`config.mk`:
```
export PLATFORM = ihp-sg13g2
export DESIGN_NAME = rr_mux_arb
export DESIGN_NICKNAME = d
export VERILOG_FILES = /design/src/rtl/rr_mux_arb.sv
export SDC_FILE = /design/constraint.sdc
export NUM_CORES = 1
export LEC_CHECK = 0
export ABC_AREA = 1
export BUFFER_PORTS_ARGS = -buffer_cell sg13g2_buf_2
export CELL_PAD_IN_SITES_DETAIL_PLACEMENT = 1
export CELL_PAD_IN_SITES_GLOBAL_PLACEMENT = 1
export CORE_MARGIN = 35
export CORE_UTILIZATION = 37
export DETAILED_ROUTE_END_ITERATION = 7
export PLACE_DENSITY = 0.83
export REMOVE_ABC_BUFFERS = 1
export SLEW_MARGIN = 20
export SYNTH_ARGS = -nofsm -noshare
export SYNTH_HDL_FRONTEND = slang
export SYNTH_SLANG_ARGS = --single-unit
```
`constraint.sdc`:
```
create_clock -name clk -period 2.6 [get_ports clk]
set_input_delay 0.52 -clock clk [delete_from_list [all_inputs] [get_ports clk]]
set_output_delay 0.52 -clock clk [all_outputs]
set_load 0.01 [all_outputs]
```
`src/rtl/rr_mux_arb.sv`:
```
// -----------------------------------------------------------------------------
// rr_mux_arb
//   Parametrised N:1 registered multiplexer with a valid/ready handshake on
//   every input channel and on the single output. Each cycle in which the
//   output register can accept a word, one requesting channel is granted.
//   The grant is round-robin (MODE=0) or fixed priority with the lowest index
//   winning (MODE=1). The granted word is captured into the output register,
//   so there is one cycle of latency and one word per cycle of throughput.
//
// Parameters
//   N     number of input channels (>= 2)
//   W     data width per channel
//   MODE  0 = round-robin, 1 = fixed priority (lowest index wins)
//   SELW  width of out_sel, derived from N (do not override)
//
// Ports
//   clk        in   1     clock, all state on the rising edge
//   rst        in   1     asynchronous, active-high reset
//   in_valid   in   N     channel i presents data on in_data[i*W +: W]
//   in_ready   out  N     channel i is accepted this cycle (one-hot or zero)
//   in_data    in   N*W   packed channel data, channel 0 in the LSBs
//   out_valid  out  1     out_data/out_sel hold a valid word
//   out_ready  in   1     consumer takes the word this cycle
//   out_data   out  W     registered data of the granted channel
//   out_sel    out  SELW  index of the channel that produced out_data
// -----------------------------------------------------------------------------
module rr_mux_arb #(
  parameter int N    = 4,
  parameter int W    = 8,
  parameter int MODE = 0,
  parameter int SELW = $clog2(N)
) (
  input  logic              clk,
  input  logic              rst,
  input  logic [N-1:0]      in_valid,
  output logic [N-1:0]      in_ready,
  input  logic [N*W-1:0]    in_data,
  output logic              out_valid,
  input  logic              out_ready,
  output logic [W-1:0]      out_data,
  output logic [SELW-1:0]   out_sel
);

  // Channel count and last index at the widths used by the scan arithmetic.
  localparam logic [SELW:0]   N_WIDE   = (SELW+1)'(N);
  localparam logic [SELW-1:0] LAST_IDX = SELW'(N-1);

  logic            out_valid_q, out_valid_d;
  logic [W-1:0]    out_data_q,  out_data_d;
  logic [SELW-1:0] out_sel_q,   out_sel_d;
  logic [SELW-1:0] ptr_q,       ptr_d;

  logic            ld_s;
  logic [SELW-1:0] scan_base_s;
  logic            gnt_found_s;
  logic [SELW-1:0] gnt_idx_s;
  logic [W-1:0]    gnt_data_s;

  // The output register can take a new word when empty or being drained now.
  assign ld_s = ~out_valid_q | out_ready;

  // Round-robin scans from the pointer; fixed priority always scans from 0.
  always_comb begin
    if (MODE == 1) begin
      scan_base_s = '0;
    end else begin
      scan_base_s = ptr_q;
    end
  end

  // Find the first valid channel starting at scan_base_s, wrapping past N-1.
  // The sum is one bit wider so base+k never overflows before the wrap.
  always_comb begin
    logic [SELW:0] cand;
    gnt_found_s = 1'b0;
    gnt_idx_s   = '0;
    cand        = '0;
    for (int k = 0; k < N; k++) begin
      cand = {1'b0, scan_base_s} + (SELW+1)'(k);
      if (cand >= N_WIDE) begin
        cand = cand - N_WIDE;
      end else begin
        cand = cand;
      end
      if (!gnt_found_s && in_valid[cand[SELW-1:0]]) begin
        gnt_found_s = 1'b1;
        gnt_idx_s   = cand[SELW-1:0];
      end else begin
        gnt_found_s = gnt_found_s;
      end
    end
  end

  // Select the data word of the granted channel.
  always_comb begin
    gnt_data_s = '0;
    for (int i = 0; i < N; i++) begin
      if (gnt_idx_s == SELW'(i)) begin
        gnt_data_s = in_data[i*W +: W];
      end else begin
        gnt_data_s = gnt_data_s;
      end
    end
  end

  // One-hot ready to the granted channel; forced low while reset is asserted.
  always_comb begin
    in_ready = '0;
    if (!rst && ld_s && gnt_found_s) begin
      in_ready[gnt_idx_s] = 1'b1;
    end else begin
      in_ready = '0;
    end
  end

  // Next state of the output register and the round-robin pointer.
  always_comb begin
    out_valid_d = out_valid_q;
    out_data_d  = out_data_q;
    out_sel_d   = out_sel_q;
    ptr_d       = ptr_q;
    if (ld_s && gnt_found_s) begin
      out_valid_d = 1'b1;
      out_data_d  = gnt_data_s;
      out_sel_d   = gnt_idx_s;
      if (MODE == 0) begin
        // Pointer moves just past the winner so it becomes lowest priority.
        if (gnt_idx_s == LAST_IDX) begin
          ptr_d = '0;
        end else begin
          ptr_d = gnt_idx_s + SELW'(1);
        end
      end else begin
        ptr_d = ptr_q;
      end
    end else if (ld_s) begin
      // Drained (or already empty) with nothing to load: data/sel keep last value.
      out_valid_d = 1'b0;
    end else begin
      // Backpressure: everything holds.
      out_valid_d = out_valid_q;
    end
  end

  // State registers with asynchronous reset.
  always_ff @(posedge clk or posedge rst) begin
    if (rst) begin
      out_valid_q <= 1'b0;
      out_data_q  <= '0;
      out_sel_q   <= '0;
      ptr_q       <= '0;
    end else begin
      out_valid_q <= out_valid_d;
      out_data_q  <= out_data_d;
      out_sel_q   <= out_sel_d;
      ptr_q       <= ptr_d;
    end
  end

  assign out_valid = out_valid_q;
  assign out_data  = out_data_q;
  assign out_sel   = out_sel_q;

endmodule

```
==> metrics.md <==
| Metric | Value |
|---|---|
| Status | `complete, no violations` |
| Post-cts sizing count | `0` |
| Worst EP required | `2080 ps` |
| Wire length on Metal3 | `2940 um` |
| DR WL/cell | `28.0 um` |
| Worst-path clk slew | `40 ps` |
| Final Hold Fails | `0` |
| CP Class | `reg -> out` |
| Vias/cell | `5.57` |
| Hold path startpoint | `out_valid` |
| Layout Cells excl Fill | `231` |
| CP cell instances | `inv_2, buf_1, nand2_1, a21oi_1, inv_1, o21ai_1, nand3_1, nor2_2, inv_1, nor3_1, buf_2` |
| Crit share post-route | `0.888` |
| # diodes | `0` |
| Critical path peak fanout | `8` |
| Family with the most delay on the worst path | `simple AND/OR/NAND/NOR gates` |
| Core area | `4900 um^2` |
| N_taps | `0` |
| Initial Util | `0.396` |
| Iter 0 DRT Violations | `66` |
| Worst Hold Path EP | `out_valid` |
| Detailed-placement wirelength estimate | `5760 um` |
| Global route total overflow | `0` |
| Ranking of synthesized cells by area | `dfrbpq_1 33%, nand3_1 15%, nand2_1 15%` |
| Final WL | `6460 um` |
| Row count | `18` |
| Crit Reg-Reg Startpoint | `ptr_q[0]` |
| CP Buf/Inv Count | `5` |
| # clock sinks | `13` |
| Initial antenna violation count | `0` |
| Total Die Area | `20300 um^2` |
| Fmax | `433 MHz` |
| Die Y | `142 um` |
| Max-fanout violation count | `0` |
| Reg-to-reg critical path endpoint | `out_data[1]` |
| Cts hold-fix bufs | `0` |
| # Max-Cap Violations | `0` |
| Pin count of the biggest net entering global routing | `9` |
| Gr usage total | `0.0430` |
| Routed wl Metal4 | `74 um` |
| Port bufs | `53` |
| GPL Wtd Cong | `0.541` |
| Multi-input gate area | `1160 um^2` |
| Worst hold path class | `reg -> reg` |
| Commonest cells after routing, fill and taps aside | `53 x buf_2, 41 x nand2_1, 33 x nand3_1, 24 x nor2_1, 16 x a21oi_1` |
| Startpoint types | `flip-flop` |
| Synthesized instance count | `170` |
| Antenna viol nets, final | `0` |
| Fillers | `403` |
| I/O pin count | `54` |
| Setup Buffers After CTS | `0` |
| First-pass GRT wire length | `9580 um` |
| Dominant cell type by area after synthesis | `dfrbpq_1` |
| Top sig layer | `Metal4` |
| RSZ-0062 raised after global routing | `false` |
| R2R Setup Slk | `750 ps` |
| Metal2 wire length | `3440 um` |
| Max-slew violations | `0` |
| CTS max path bufs | `2` |
| Final setup violation count | `0` |
| Drt pass-1 iters | `4` |
| Syn Area/Cell | `11.4 um^2` |
| Total CTS buffers | `3` |
| Post-Syn Area | `1940 um^2` |
| Most common cell after layout, fill and taps aside | `buf_2` |
| Share of layout cells above drive strength 1 | `0.264` |
| Storage cell area | `637 um^2` |
| Clk_skew | `1.49 ps` |
| Synth Register Bits | `13` |
| Placed cell count | `227` |
| Worst-Margin Slew | `323 ps` |
| Final nets | `271` |
| Crit path DAT | `1790 ps` |
| Routed via count | `1287` |
| Minimum clock period | `2310 ps` |
| Seq/Total Area, Yosys | `0.328` |
| Root Driver | `buf_4` |
| Hold Path Depth | `2` |
| Most numerous cell on the critical path | `inv_1` |
| Netlist cell types | `21` |
| R2R cell count | `15` |
| Area Growth Syn to Fin | `27.7%` |
| Critical Path Slowest Stage Cell | `nand3_1` |
| DRC Markers | `0` |
| Die Wd | `142 um` |
| Final setup TNS | `0 ps` |
| Worst skew pair latency | `170 ps` |
| Vias in the first global route | `1386` |
| H-Tree Depth | `1` |
| YS warnings | `1` |
| Worst Setup End Kind | `primary output` |
| CTS tree | `done` |
| Share of the synthesized area in the top cell type | `0.328` |
| Slew HR | `0.871` |
| CP peak stage delay | `320 ps` |
==> kinds of logic (layout without fill, tap and decap cells) <==
group / Yosys count / in the layout / share of synthesized area
buffers and inverters: 19 / 80 / 0.0730
and+or+nand+nor: 117 / 117 / 0.493
AOI/OAI and AO/OA: 19 / 19 / 0.0907
DFF: 13 / 13 / 0.328
xor gates and xnor gates: 2 / 2 / 0.0150
==> sequential cells by signal, indices dropped and copies added, names as in the netlist <==
register and flops:
ptr_q 2, out_data 8, out_valid 1, out_sel 2
==> layout make-up <==
cell class | instances | area share
multi-input cells | 138 | 0.469
flip-flops and latches | 13 | 0.257
repair buffers | 65 | 0.229
inverters | 11 | 0.0249
clock buffers | 3 | 0.0176
clock inverters | 1 | 0.00220
==> routing by layer <==
layer,track usage,up-vias
Metal2,0.101,586
Metal4,0,0
Metal3,0.0736,16
Metal1,-,685
Metal5,0,-
==> worst max-delay path by stage <==
stage                startpoint     endpoint  slack [ps]  cells after the start
floorplan           in_valid[3]  in_ready[0]         410                      9
global placement    in_valid[2]  in_ready[0]         430                     11
detailed placement  in_valid[3]  in_ready[0]         370                     11
CTS                    ptr_q[0]  in_ready[0]         290                     11
global route           ptr_q[0]  in_ready[0]         100                     11
finish                 ptr_q[0]  in_ready[0]         290                     11
==> cells in the mapped netlist (all sizes together) <==
cell type	number
nor2b	9
dfrbpq	13
o21ai	2
nor4	2
a21o	1
a21oi	16
buf	8
xor2	1
xnor2	1
nor3	2
nor2	26
nand2b	1
inv	11
nand4	1
nand2	43
nand3	33
==> per-stage QoR <==
step | hold WS (ps) | utilization | setup WS [ps] | area, um^2
final | 312 | 0.506 | 291 | 2480
after global routing | 326 | 0.506 | 103 | 2480
after CTS | 313 | 0.506 | 287 | 2480
after detailed placement | 299 | 0.496 | 371 | 2430
after global placement | 294 | 0.496 | 432 | 2430
after floorplan | 306 | - | 409 | 1860
==> worst reg2reg max path, stage delays in order (launching register included) <==
cell and delay (ps):
dfrbpq_1 270, inv_2 80, buf_1 140, nand2_1 80, a21oi_1 90, nor2_1 150, nand2_1 100, nand2_1 60
nand2_1 80, nand2_2 90, buf_1 140, buf_1 170, nand3_1 130, nand2_1 60, nor2b_1 40, a21oi_1 60
Power is not shown: default switching activity piles up to over one toggle a cycle in this logic, so the estimate is an artifact.
